--- src/rtl/flappy_pkg.sv ---
// Shared types and defaults for the flappy-bird playfield blocks.
package flappy_pkg;

   typedef enum logic [2:0] {
      IDLE,
      PLAY,
      HIT,
      GRACE,
      OVER
   } bird_state_e;

   localparam int DEFAULT_ROWS      = 16;
   localparam int DEFAULT_START_ROW = 8;

   // Bits needed to hold a row index 0..rows-1 (never less than one bit).
   function automatic int row_width(input int rows);
      return (rows < 2) ? 1 : $clog2(rows);
   endfunction

endpackage

--- src/rtl/edge_detect.sv ---
// Rising-edge detector for an already-synchronised level; one pulse per low-to-high step.
module edge_detect (
   input  logic clk,
   input  logic rst_n,
   input  logic sig_i,
   output logic rise_o
);

   logic sig_q;

   always_ff @(posedge clk or negedge rst_n) begin
      if (!rst_n) sig_q <= 1'b0;
      else        sig_q <= sig_i;
   end

   assign rise_o = sig_i & ~sig_q;

endmodule

--- src/rtl/bird_bounds_tracker.sv ---
// Owns the bird row: applies flap/gravity moves, detects top/bottom hits and
// sequences lives, respawn grace and game over.
module bird_bounds_tracker
   import flappy_pkg::*;
#(
   parameter int ROWS         = DEFAULT_ROWS,
   parameter int START_ROW    = DEFAULT_START_ROW,
   parameter int FLAP_ROWS    = 1,
   parameter int LIVES        = 3,
   parameter int GRACE_CYCLES = 4
) (
   input  logic                        clk,
   input  logic                        reset,
   input  logic                        start,
   input  logic                        key,
   input  logic                        gravity,
   output logic [row_width(ROWS)-1:0]  bird_row,
   output logic [$clog2(LIVES+1)-1:0]  lives_left,
   output logic                        out_of_bounds,
   output logic                        active,
   output logic                        game_over
);

   localparam int RW = row_width(ROWS);
   localparam int LW = $clog2(LIVES + 1);
   localparam int TW = RW + 2;
   localparam int GW = (GRACE_CYCLES < 2) ? 1 : $clog2(GRACE_CYCLES);

   localparam logic        [RW-1:0] START_V    = RW'(START_ROW);
   localparam logic        [LW-1:0] LIVES_V    = LW'(LIVES);
   localparam logic signed [TW-1:0] ONE_V      = TW'(1);
   localparam logic signed [TW-1:0] FLAP_V     = TW'(FLAP_ROWS);
   localparam logic signed [TW-1:0] MAX_V      = TW'(ROWS - 1);
   localparam logic        [GW-1:0] GRACE_LOAD = GW'(GRACE_CYCLES - 1);

   if (ROWS < 2) begin : g_bad_rows
      $error("bird_bounds_tracker: ROWS must be >= 2");
   end
   if (START_ROW < 0 || START_ROW >= ROWS) begin : g_bad_start
      $error("bird_bounds_tracker: START_ROW must be < ROWS");
   end
   if (FLAP_ROWS < 1 || FLAP_ROWS > ROWS - 1) begin : g_bad_flap
      $error("bird_bounds_tracker: FLAP_ROWS must be in 1..ROWS-1");
   end
   if (LIVES < 1) begin : g_bad_lives
      $error("bird_bounds_tracker: LIVES must be >= 1");
   end
   if (GRACE_CYCLES < 0) begin : g_bad_grace
      $error("bird_bounds_tracker: GRACE_CYCLES must be >= 0");
   end

   bird_state_e              state_q, state_d;
   logic        [RW-1:0]     row_q, row_d;
   logic        [LW-1:0]     lives_q, lives_d;
   logic        [GW-1:0]     cnt_q, cnt_d;
   logic signed [TW-1:0]     target;
   logic                     flap;

   edge_detect u_flap_edge (
      .clk    (clk),
      .rst_n  (reset),
      .sig_i  (key),
      .rise_o (flap)
   );

   // Two guard bits keep both the -FLAP_ROWS underflow and the +1 overflow visible.
   always_comb begin
      target = $signed({2'b00, row_q});
      if (gravity) target = target + ONE_V;
      if (flap)    target = target - FLAP_V;
   end

   always_comb begin
      state_d = state_q;
      row_d   = row_q;
      lives_d = lives_q;
      cnt_d   = cnt_q;
      case (state_q)
         IDLE: begin
            row_d = START_V;
            if (start) state_d = PLAY;
         end
         PLAY: begin
            if (target[TW-1] || (target > MAX_V)) begin
               state_d = HIT;
               lives_d = lives_q - LW'(1);
            end else begin
               row_d = target[RW-1:0];
            end
         end
         HIT: begin
            if (lives_q == '0) begin
               state_d = OVER;
            end else begin
               row_d = START_V;
               if (GRACE_CYCLES == 0) begin
                  state_d = PLAY;
               end else begin
                  state_d = GRACE;
                  cnt_d   = GRACE_LOAD;
               end
            end
         end
         GRACE: begin
            if (cnt_q == '0) state_d = PLAY;
            else             cnt_d   = cnt_q - GW'(1);
         end
         OVER: begin
            if (start) begin
               state_d = PLAY;
               lives_d = LIVES_V;
               row_d   = START_V;
            end
         end
         default: state_d = IDLE;
      endcase
   end

   always_ff @(posedge clk or negedge reset) begin
      if (!reset) begin
         state_q <= IDLE;
         row_q   <= START_V;
         lives_q <= LIVES_V;
         cnt_q   <= '0;
      end else begin
         state_q <= state_d;
         row_q   <= row_d;
         lives_q <= lives_d;
         cnt_q   <= cnt_d;
      end
   end

   assign bird_row      = row_q;
   assign lives_left    = lives_q;
   assign out_of_bounds = (state_q == HIT);
   assign active        = (state_q == PLAY);
   assign game_over     = (state_q == OVER);

endmodule

--- config.mk ---
export PLATFORM = asap7
export DESIGN_NAME = bird_bounds_tracker
export DESIGN_NICKNAME = d
export VERILOG_FILES = /design/src/rtl/flappy_pkg.sv /design/src/rtl/edge_detect.sv /design/src/rtl/bird_bounds_tracker.sv
export SDC_FILE = /design/constraint.sdc
export NUM_CORES = 1
export LEC_CHECK = 0
export ABC_AREA = 1
export BUFFER_PORTS_ARGS = -buffer_cell BUFx3_ASAP7_75t_R
export CORE_MARGIN = 1
export CORE_UTILIZATION = 43
export CORNER = BC
export DETAILED_ROUTE_END_ITERATION = 10
export PLACE_DENSITY = 0.64
export SLEW_MARGIN = 30
export SYNTH_ARGS = -nofsm -noshare
export SYNTH_HDL_FRONTEND = slang
export SYNTH_SLANG_ARGS = --single-unit
--- constraint.sdc ---
# times in ps, capacitances in fF
create_clock -name clk -period 200 [get_ports clk]
set_input_delay 40 -clock clk [delete_from_list [all_inputs] [get_ports clk]]
set_output_delay 40 -clock clk [all_outputs]
set_load 1 [all_outputs]
Yosys cells after proc, flatten, opt, wreduce, memory -nomap -nowiden
Cells that the tools add are included.
{"block": "classes", "addsub": 4, "multipliers": 0, "div_mod_pow": 0, "n_lt_le_gt_ge": 1, "n_eq_ne": 11, "shift": 0, "mux": 17, "bitwise": 2, "n_reduce_logical": 12}
{"cell": "one-hot mux 4 bit (4 select lines)", "n": 1}
{"cell": "2-to-1 mux 3 bit", "n": 4}
{"cell": "2-to-1 mux 4 bit", "n": 3}
{"cell": "one-hot mux 3 bit (4 select lines)", "n": 1}
{"cell": "inequality test 2 bit, second input constant", "n": 5}
{"cell": "AND reduction 3 bit", "n": 3}
{"cell": "2-to-1 mux 2 bit", "n": 4}
{"cell": "one-hot mux 2 bit (2 select lines)", "n": 2}
{"cell": "equality test 3 x 2 -> 1 bit, second input constant", "n": 2}
{"cell": "> comparator 6 x 5 -> 1 bit, second input constant", "n": 1}
{"cell": "2-to-1 mux 6 bit", "n": 1}
{"cell": "subtractor 6 x 2 -> 6 bit, second input constant", "n": 1}
{"cell": "adder 4 x 1 -> 5 bit, second input constant", "n": 1}
{"cell": "2-to-1 mux 5 bit", "n": 1}
{"cell": "logical NOT 2 bit", "n": 2}
{"cell": "inequality test 2 x 1 -> 1 bit, second input constant", "n": 2}
{"cell": "AND reduction 4 bit", "n": 1}
{"cell": "nonzero test 2 bit", "n": 2}
{"cell": "nonzero test 4 bit", "n": 1}
{"cell": "subtractor 2 x 1 -> 2 bit, second input constant", "n": 2}
{"cell": "equality test 3 x 1 -> 1 bit, second input constant", "n": 1}
{"cell": "equality test 3 bit, second input constant", "n": 1}
{"cell": "logical NOT 3 bit", "n": 1}
{"cell": "OR reduction 2 bit", "n": 1}
{"cell": "3 further kinds", "n": 3}
{"block": "word_totals", "regBits": 12, "latch_bits": 0, "ramBits": 0, "rom_bits": 0, "in_bits": 5, "out_inout_bits": 9, "n_memories": 0}

Longest topological paths before layout
Gate-level depths: netlist (run 1).
{"block": "depth", "word_depth": 8, "ltp_mapped": 10, "ltp_nobuf": 9}

Cells and area by module
Synthesis (run 1) repeated with hierarchy kept, for this count alone.
{"block": "hier_totals", "hier_cells": 112, "area_unflattened_um2": 14.113}
{"mod": "bird_bounds_tracker", "instances": 1, "cells_each": 109, "area_per_inst_um2": 13.545, "seq_area_each_um2": 4.170}
{"mod": "edge_detect", "instances": 1, "cells_each": 3, "area_per_inst_um2": 0.569, "seq_area_each_um2": 0.379}

Worst setup path before layout (run 1)
Ideal clock, no wire load.
{"block": "synth_timing", "path_kind": "flip-flop to flip-flop", "startpoint": "register state_q[1]", "endpoint": "register row_q[0] (netlist: bird_row[0])", "setup_time_ps": 15.4, "arrival_time_ps": 164.3, "slack_ps": 20.3, "path_stages_with_launch": 9, "n_path_buf": 0, "synth_period_minus_slack_ps": 179.7, "cell_sequence": "DFFASRHQNx1 AND2x2 AND3x1 INVx2 OAI21x1 NOR2x1 NAND2x2 NAND2x1 OAI21x1"}
{"block": "synth_between", "elab_chain_len": 3, "word_cells_on_any_way": 10, "cone_classes": "eq/ne (6); mux (1); reduce/logical (3)"}
{"element": "from (decl)", "line": "bird_bounds_tracker.sv:52", "rtl": "bird_state_e state_q, state_d;"}
{"element": "from (signal assigned)", "line": "bird_bounds_tracker.sv:126", "rtl": "state_q <= state_d;"}
{"element": "equality test 3 x 1 -> 1 bit (tied with other cells)", "line": "bird_bounds_tracker.sv:78", "rtl": "case (state_q)"}
{"element": "inequality test 2 bit (no source line) / nonzero test 4 bit (equally long branches)"}
{"element": "AND reduction 4 bit (no source line)"}
{"element": "to (signal assigned)", "line": "bird_bounds_tracker.sv:127", "rtl": "row_q <= row_d;"}
{"element": "to (decl)", "line": "bird_bounds_tracker.sv:53", "rtl": "logic [RW-1:0] row_q, row_d;"}
Several ways; a longest one is shown, not always the timed one.
A chain may end at the register's enable or synchronous reset.

Final worst setup path (run 1)
{"block": "layout_timing", "startpoint": "register row_q[0] (netlist: bird_row[0])", "endpoint": "register row_q[2] (netlist: bird_row[2])"}
{"block": "layout_between", "elab_chain_len": 8, "word_cells_on_any_way": 10, "cone_classes": "add/sub (2); order compare (1); eq/ne (1); mux (4); reduce/logical (2)"}
{"element": "adder 4 x 1 -> 5 bit", "line": "bird_bounds_tracker.sv:69", "rtl": "if (gravity) target = target + ONE_V;"}
{"element": "2-to-1 mux 5 bit *", "line": "bird_bounds_tracker.sv:69"}
{"element": "subtractor 6 x 2 -> 6 bit", "line": "bird_bounds_tracker.sv:70", "rtl": "if (flap) target = target - FLAP_V;"}
{"element": "2-to-1 mux 6 bit *", "line": "bird_bounds_tracker.sv:70"}
{"element": "> comparator 6 x 5 -> 1 bit", "line": "bird_bounds_tracker.sv:84", "rtl": "if (target[TW-1] || (target > MAX_V)) begin"}
{"element": "logical OR 1 bit", "line": "bird_bounds_tracker.sv:84"}
{"element": "inequality test 2 bit (no source line)"}
{"element": "AND reduction 4 bit (no source line)"}
Mark *: on every way between the ends. The rest lies on a longest branch, timed or not. The select of a mux whose other input is x is not followed.

==> impl_metrics.env, run 1 <==
export IMPL_synthTopCellsByArea="DFFASRHQNx1 30%, OAI21x1 11%, NAND2x1 9.4%"
export IMPL_core_area_um2=33.1
export IMPL_nets=148
export IMPL_grt_pass1_vias=994
export IMPL_gp_congestion=0.490
export IMPL_synth_warnings=1
export IMPL_fill_cells=206
export IMPL_setup_violations=0
export IMPL_switching_share=0.482
export IMPL_p_seq_frac=0.266
export IMPL_clock_latency_ps=30
export IMPL_critPathMaxStageDelay_ps=45
export IMPL_crit_required_ps=216
export IMPL_clock_tree_root_cell="BUFx2"
export IMPL_drt_iter0_drc=7
export IMPL_cp_max_fo=8
export IMPL_mostFrequentLayoutCell="BUFx3"
export IMPL_start_util=0.451
export IMPL_synth_area_per_cell_um2=0.130
export IMPL_syn_to_final_growth_pct=19.0
export IMPL_grt_pass1_wl_um=412
export IMPL_placed_cell_area_um2=17.5
export IMPL_p_int_uw=356
export IMPL_cts_max_path_buffers=2
export IMPL_synth_comb_area_leader="simple AND/OR/NAND/NOR gates"
export IMPL_port_buffers=13
export IMPL_worstSetupPathType="reg -> reg"
export IMPL_rr_worst_depth=10
export IMPL_mostFrequentLayoutCells="17 x BUFx3, 16 x NAND2x1, 14 x OAI21x1"
export IMPL_rsz0062_at_grt="false"
export IMPL_yosys_area_top_type="DFFASRHQNx1"
export IMPL_numCtsBuffers=3
export IMPL_ctsHoldBuffers=0
export IMPL_hold_violations=0
export IMPL_design_area_um2=17.7
export IMPL_clock_fmax_mhz=5230
export IMPL_layout_drive_gt1_share=0.305
export IMPL_worst_pin_slew_ps=43.5
export IMPL_clock_skew_ps=2.20
export IMPL_path_common_cell="NAND2x2"
export IMPL_crit_path_cell_trace="BUFx3, INVx8, NAND3x2, NAND2x2, NAND2x2, NOR2x1, OAI21x1, NAND2x2, NAND2x1, OAI21x1"
export IMPL_outcome="complete, no violations"
export IMPL_synth_adder_area_share=0.00880
export IMPL_synth_top_area_frac=0.305
export IMPL_final_max_slew_viol_count=0
export IMPL_dieArea_um2=62.2
export IMPL_clock_sinks=12
export IMPL_ios=14
export IMPL_synth_seq_area_share=0.305
export IMPL_finalCriticalPeriod_ps=191
export IMPL_timing_setup_tns_ps=0
export IMPL_switchingPower_uw=331
export IMPL_combinationalPowerShare=0.665
export IMPL_leakage_uw=0.00989
export IMPL_peakVddDrop_v=0.0155
export IMPL_maxCapViolations=0
export IMPL_synth_xor_area_frac=0.0323
export IMPL_clock_power_share=0.070
export IMPL_dr_total_vias=977
export IMPL_critPathLaunchType="flop"
export IMPL_htree_levels=1
export IMPL_totalWireLength_um=229
export IMPL_clk_pin_slew_worst_paths_ps=16
export IMPL_relSlewSlack=0.864
export IMPL_endpoint_kind="flop"
export IMPL_diodes=0
export IMPL_cts_setup_buffers=0
export IMPL_ys_types=27
export IMPL_syn_area_um2=14.9
export IMPL_post_cts_resized=0
export IMPL_ant_nets=0
export IMPL_ys_seq_elements=12
export IMPL_netlist_instances=115
export IMPL_first_pass_iters=3
export IMPL_cts_tree="built"
export IMPL_synth_compound_area_frac=0.225
export IMPL_slowest_stage="DFFASRHQNx1"
export IMPL_grt_max_degree=13
export IMPL_vias_per_cell=5.34
export IMPL_die_w_um=7.89
export IMPL_grt_usage=0.0526
export IMPL_rows=21
export IMPL_overflow=0
export IMPL_post_route_period_util=0.957
export IMPL_dpl_hpwl_um=200
export IMPL_hold_path_class="in -> async"
export IMPL_drc=0
export IMPL_crit_arrival_ps=208
export IMPL_p_per_area_nw_per_um2=38700
export IMPL_wl_per_cell_um=1.25
export IMPL_yosys_area_share_simple=0.317
export IMPL_die_h_um=7.89
worst paths after layout:
check                       startpoint                end  slack, ps
min in group clk                   key  u_flap_edge.sig_q         10
hold reg to reg               cnt_q[0]           cnt_q[1]         46
max in group asynchronous        reset        bird_row[3]        171
setup / recovery           bird_row[0]        bird_row[2]          9
hold / removal                   reset         state_q[2]          6
setup reg to reg           bird_row[0]        bird_row[2]          9
cells in the mapped netlist (all sizes together):
cell       instances
NAND2             21
INV               18
OAI21             14
DFFASRHQN         12
NOR2              10
AO21               6
AOI21              6
BUF                5
AND3               4
AND2               3
NAND3              3
OA21               2
OR3                2
XOR2               2
AND4               1
AOI22              1
MAJ                1
NOR3               1
OA22               1
TIEHI              1
XNOR2              1
layout make-up:
type / instances / area (um^2) / share of cell area
Multi-Input combinational cell: 79 / 8.69 / 0.490
Clock buffer: 3 / 0.219 / 0.0123
Tie cell: 12 / 0.525 / 0.0296
Timing Repair Buffer: 17 / 1.49 / 0.0838
Inverter: 18 / 1.05 / 0.0592
Tap cell: 42 / 1.22 / 0.0690
Sequential cell: 12 / 4.55 / 0.256
flip-flops by register name, indices dropped and copies added, names as in the netlist:
signal,count
lives_left,2
bird_row,4
u_flap_edge.sig_q,1
cnt_q,2
state_q,3
through the flow:
stage	total power (uW)	hold WS, ps	setup slack (ps)	std cells	util
2_1_floorplan	577	14.2	20.3	126	-
3_3_place_gp	642	42.2	11.5	180	0.530
3_5_place_dp	645	42.4	8.91	180	0.530
4_1_cts	694	6.30	8.62	183	0.537
5_1_grt	716	6.16	1.38	183	0.537
6_report	687	6.35	8.67	183	0.537
kinds of logic after synthesis:
logic type	after synthesis
simple gates	45
compound gates	30
buf+inv	23
flops	12
xor+xnor	3
fa+ha+maj	1
other cells	1
power by group through the flow:
stage	logic, uW	clock network, uW	registers, uW
floorplan	392	0	185
global placement	457	0	185
detailed placement	460	0	185
CTS	461	49.7	183
global route	479	51.5	186
finish	457	47.9	183
critical path: cells and delay by family, from the launching register on:
family	cells	cell delay, ps
compound gates	2	20
buf+inv	2	34
flops	1	45
simple gates	6	76
per-layer routing:
layer / up-vias / routed length (um) / global-route usage
M7: - / 0 / 0
M6: 0 / 0 / 0
M5: 0 / 8 / 0.0180
M4: 12 / 15 / 0.0174
M3: 40 / 123 / 0.119
M2: 520 / 82 / 0.101
M1: 405 / - / -
Power figures use the tool's default switching activity.
==> inputs of run 2 (changes only) <==
CELL_PAD_IN_SITES_DETAIL_PLACEMENT = 0   (was default)
CELL_PAD_IN_SITES_GLOBAL_PLACEMENT = 1   (was default)
PLACE_DENSITY = 0.77   (was 0.64)
==> run 2 against run 1 <==
Power up 0.44%. Flip-flop and latch count did not move. Critical path depth shrank 7. Combinational power is essentially flat. Critical path type is now reg -> out. Critical endpoint is now active.
==> impl_metrics.env, run 2 (synthesis gave the netlist of run 1 again) <==
export IMPL_htree_levels=1
export IMPL_die_w_um=7.89
export IMPL_core_area_um2=33.1
export IMPL_layoutNonFillerInstCount=183
export IMPL_grt_usage=0.0523
export IMPL_clock_fmax_mhz=5210
export IMPL_highest_layer="M5"
export IMPL_first_pass_iters=2
export IMPL_m2_length_um=89
export IMPL_wl_per_cell_um=1.28
export IMPL_syn_to_final_growth_pct=19.0
export IMPL_dieArea_um2=62.2
export IMPL_finalCriticalPeriod_ps=192
export IMPL_endpoint_kind="output port"
export IMPL_die_h_um=7.89
export IMPL_m3_wirelength_um=121
export IMPL_drt_iter0_drc=7
export IMPL_outcome="complete, no violations"
export IMPL_grt_pass1_wl_um=404
export IMPL_setup_violations=0
export IMPL_dp_cells=180
export IMPL_peakVddDrop_v=0.0151
export IMPL_p_per_area_nw_per_um2=38900
export IMPL_rows=21
export IMPL_gp_congestion=0.471
export IMPL_numCtsBuffers=3
export IMPL_post_route_period_util=0.960
export IMPL_crit_arrival_ps=152
export IMPL_cts_tree="built"
export IMPL_register_area_um2=4.55
export IMPL_critPathLaunchType="flop"
export IMPL_cts_setup_buffers=0
export IMPL_start_util=0.451
export IMPL_hold_violations=0
export IMPL_nets=148
export IMPL_rsz0062_at_grt="false"
export IMPL_mostFrequentLayoutCells="17 x BUFx3, 16 x NAND2x1, 14 x OAI21x1"
export IMPL_totalWireLength_um=235
export IMPL_relSlewSlack=0.859
export IMPL_largest_reg_flops=4
export IMPL_critPathMaxStageDelay_ps=53
export IMPL_cp_num_buf_inv=2
export IMPL_fill_cells=201
export IMPL_timing_setup_tns_ps=0
export IMPL_leakage_uw=0.00989
export IMPL_mostFrequentLayoutCell="BUFx3"
export IMPL_cp_max_fo=5
export IMPL_post_cts_resized=0
export IMPL_crit_required_ps=160
export IMPL_worst_pin_slew_ps=45.1
export IMPL_drc=0
export IMPL_clock_latency_ps=30
export IMPL_multi_input_area_um2=8.69
export IMPL_layout_drive_gt1_share=0.305
export IMPL_clock_sinks=12
export IMPL_maxCapViolations=0
export IMPL_final_max_slew_viol_count=0
export IMPL_grt_pass1_vias=995
export IMPL_dpl_hpwl_um=201
export IMPL_wl_m4_um=17
export IMPL_worstSetupPathType="reg -> out"
export IMPL_clock_tree_root_cell="BUFx2"
export IMPL_slowest_stage="DFFASRHQNx1"
export IMPL_grt_max_degree=13
export IMPL_ctsHoldBuffers=0
export IMPL_hold_path_class="in -> async"
export IMPL_port_buffers=13
export IMPL_vias_per_cell=5.25
export IMPL_dr_total_vias=961
export IMPL_cts_max_path_buffers=2
export IMPL_crit_family="flip-flops"
export IMPL_diodes=0
export IMPL_clock_skew_ps=1.89
export IMPL_clk_pin_slew_worst_paths_ps=16
export IMPL_ant_nets=0
export IMPL_ios=14
export IMPL_overflow=0
export IMPL_crit_path_cell_trace="INVx1, AND3x1, BUFx3"
==> run 2: layout make-up <==
| cell class | instances | share of cell area |
|---|---|---|
| Clock buffer | 3 | 0.0123 |
| Inverter | 18 | 0.0592 |
| Multi-Input combinational cell | 79 | 0.490 |
| Sequential cell | 12 | 0.256 |
| Tap cell | 42 | 0.0690 |
| Tie cell | 12 | 0.0296 |
| Timing Repair Buffer | 17 | 0.0838 |
==> run 2: per-stage QoR <==
step | instance area, um^2 | util | hold WS (ps) | total power [uW] | setup slack (ps)
floorplan | 15.4 | - | 14.2 | 577 | 20.3
global placement | 17.5 | 0.530 | 42.1 | 642 | 11.5
detailed placement | 17.5 | 0.530 | 42.2 | 646 | 8.95
CTS | 17.7 | 0.537 | 6.62 | 695 | 6.67
global route | 17.7 | 0.537 | 5.95 | 718 | 0.977
finish | 17.7 | 0.537 | 6.19 | 690 | 8.05
==> run 2: worst paths after layout <==
| check | startpoint | end | slack (ps) | cells past startpoint |
|---|---|---|---|---|
| hold / removal | reset | state_q[2] | 6 | 1 |
| hold reg to reg | cnt_q[0] | cnt_q[1] | 46 | 1 |
| setup / recovery | state_q[0] | active | 8 | 3 |
| min in group clk | key | u_flap_edge.sig_q | 9 | 1 |
| max in group asynchronous | reset | lives_left[1] | 172 | 1 |
| setup reg to reg | bird_row[0] | lives_left[1] | 8 | 9 |
==> run 2: power breakdown <==
group	leakage, uW	internal [uW]	switching (uW)	total (uW)
logic	0.00839	198	259	458
clock network	0.000130	20.3	29.0	49.3
registers	0.00137	137	45.6	183
total	0.00989	356	334	690
==> run 2: metal layers <==
layer,vias to the layer above,GRT usage
M6,0,0
M2,515,0.108
M5,0,0.0202
M4,10,0.0174
M3,31,0.110
M1,405,-
M7,-,0
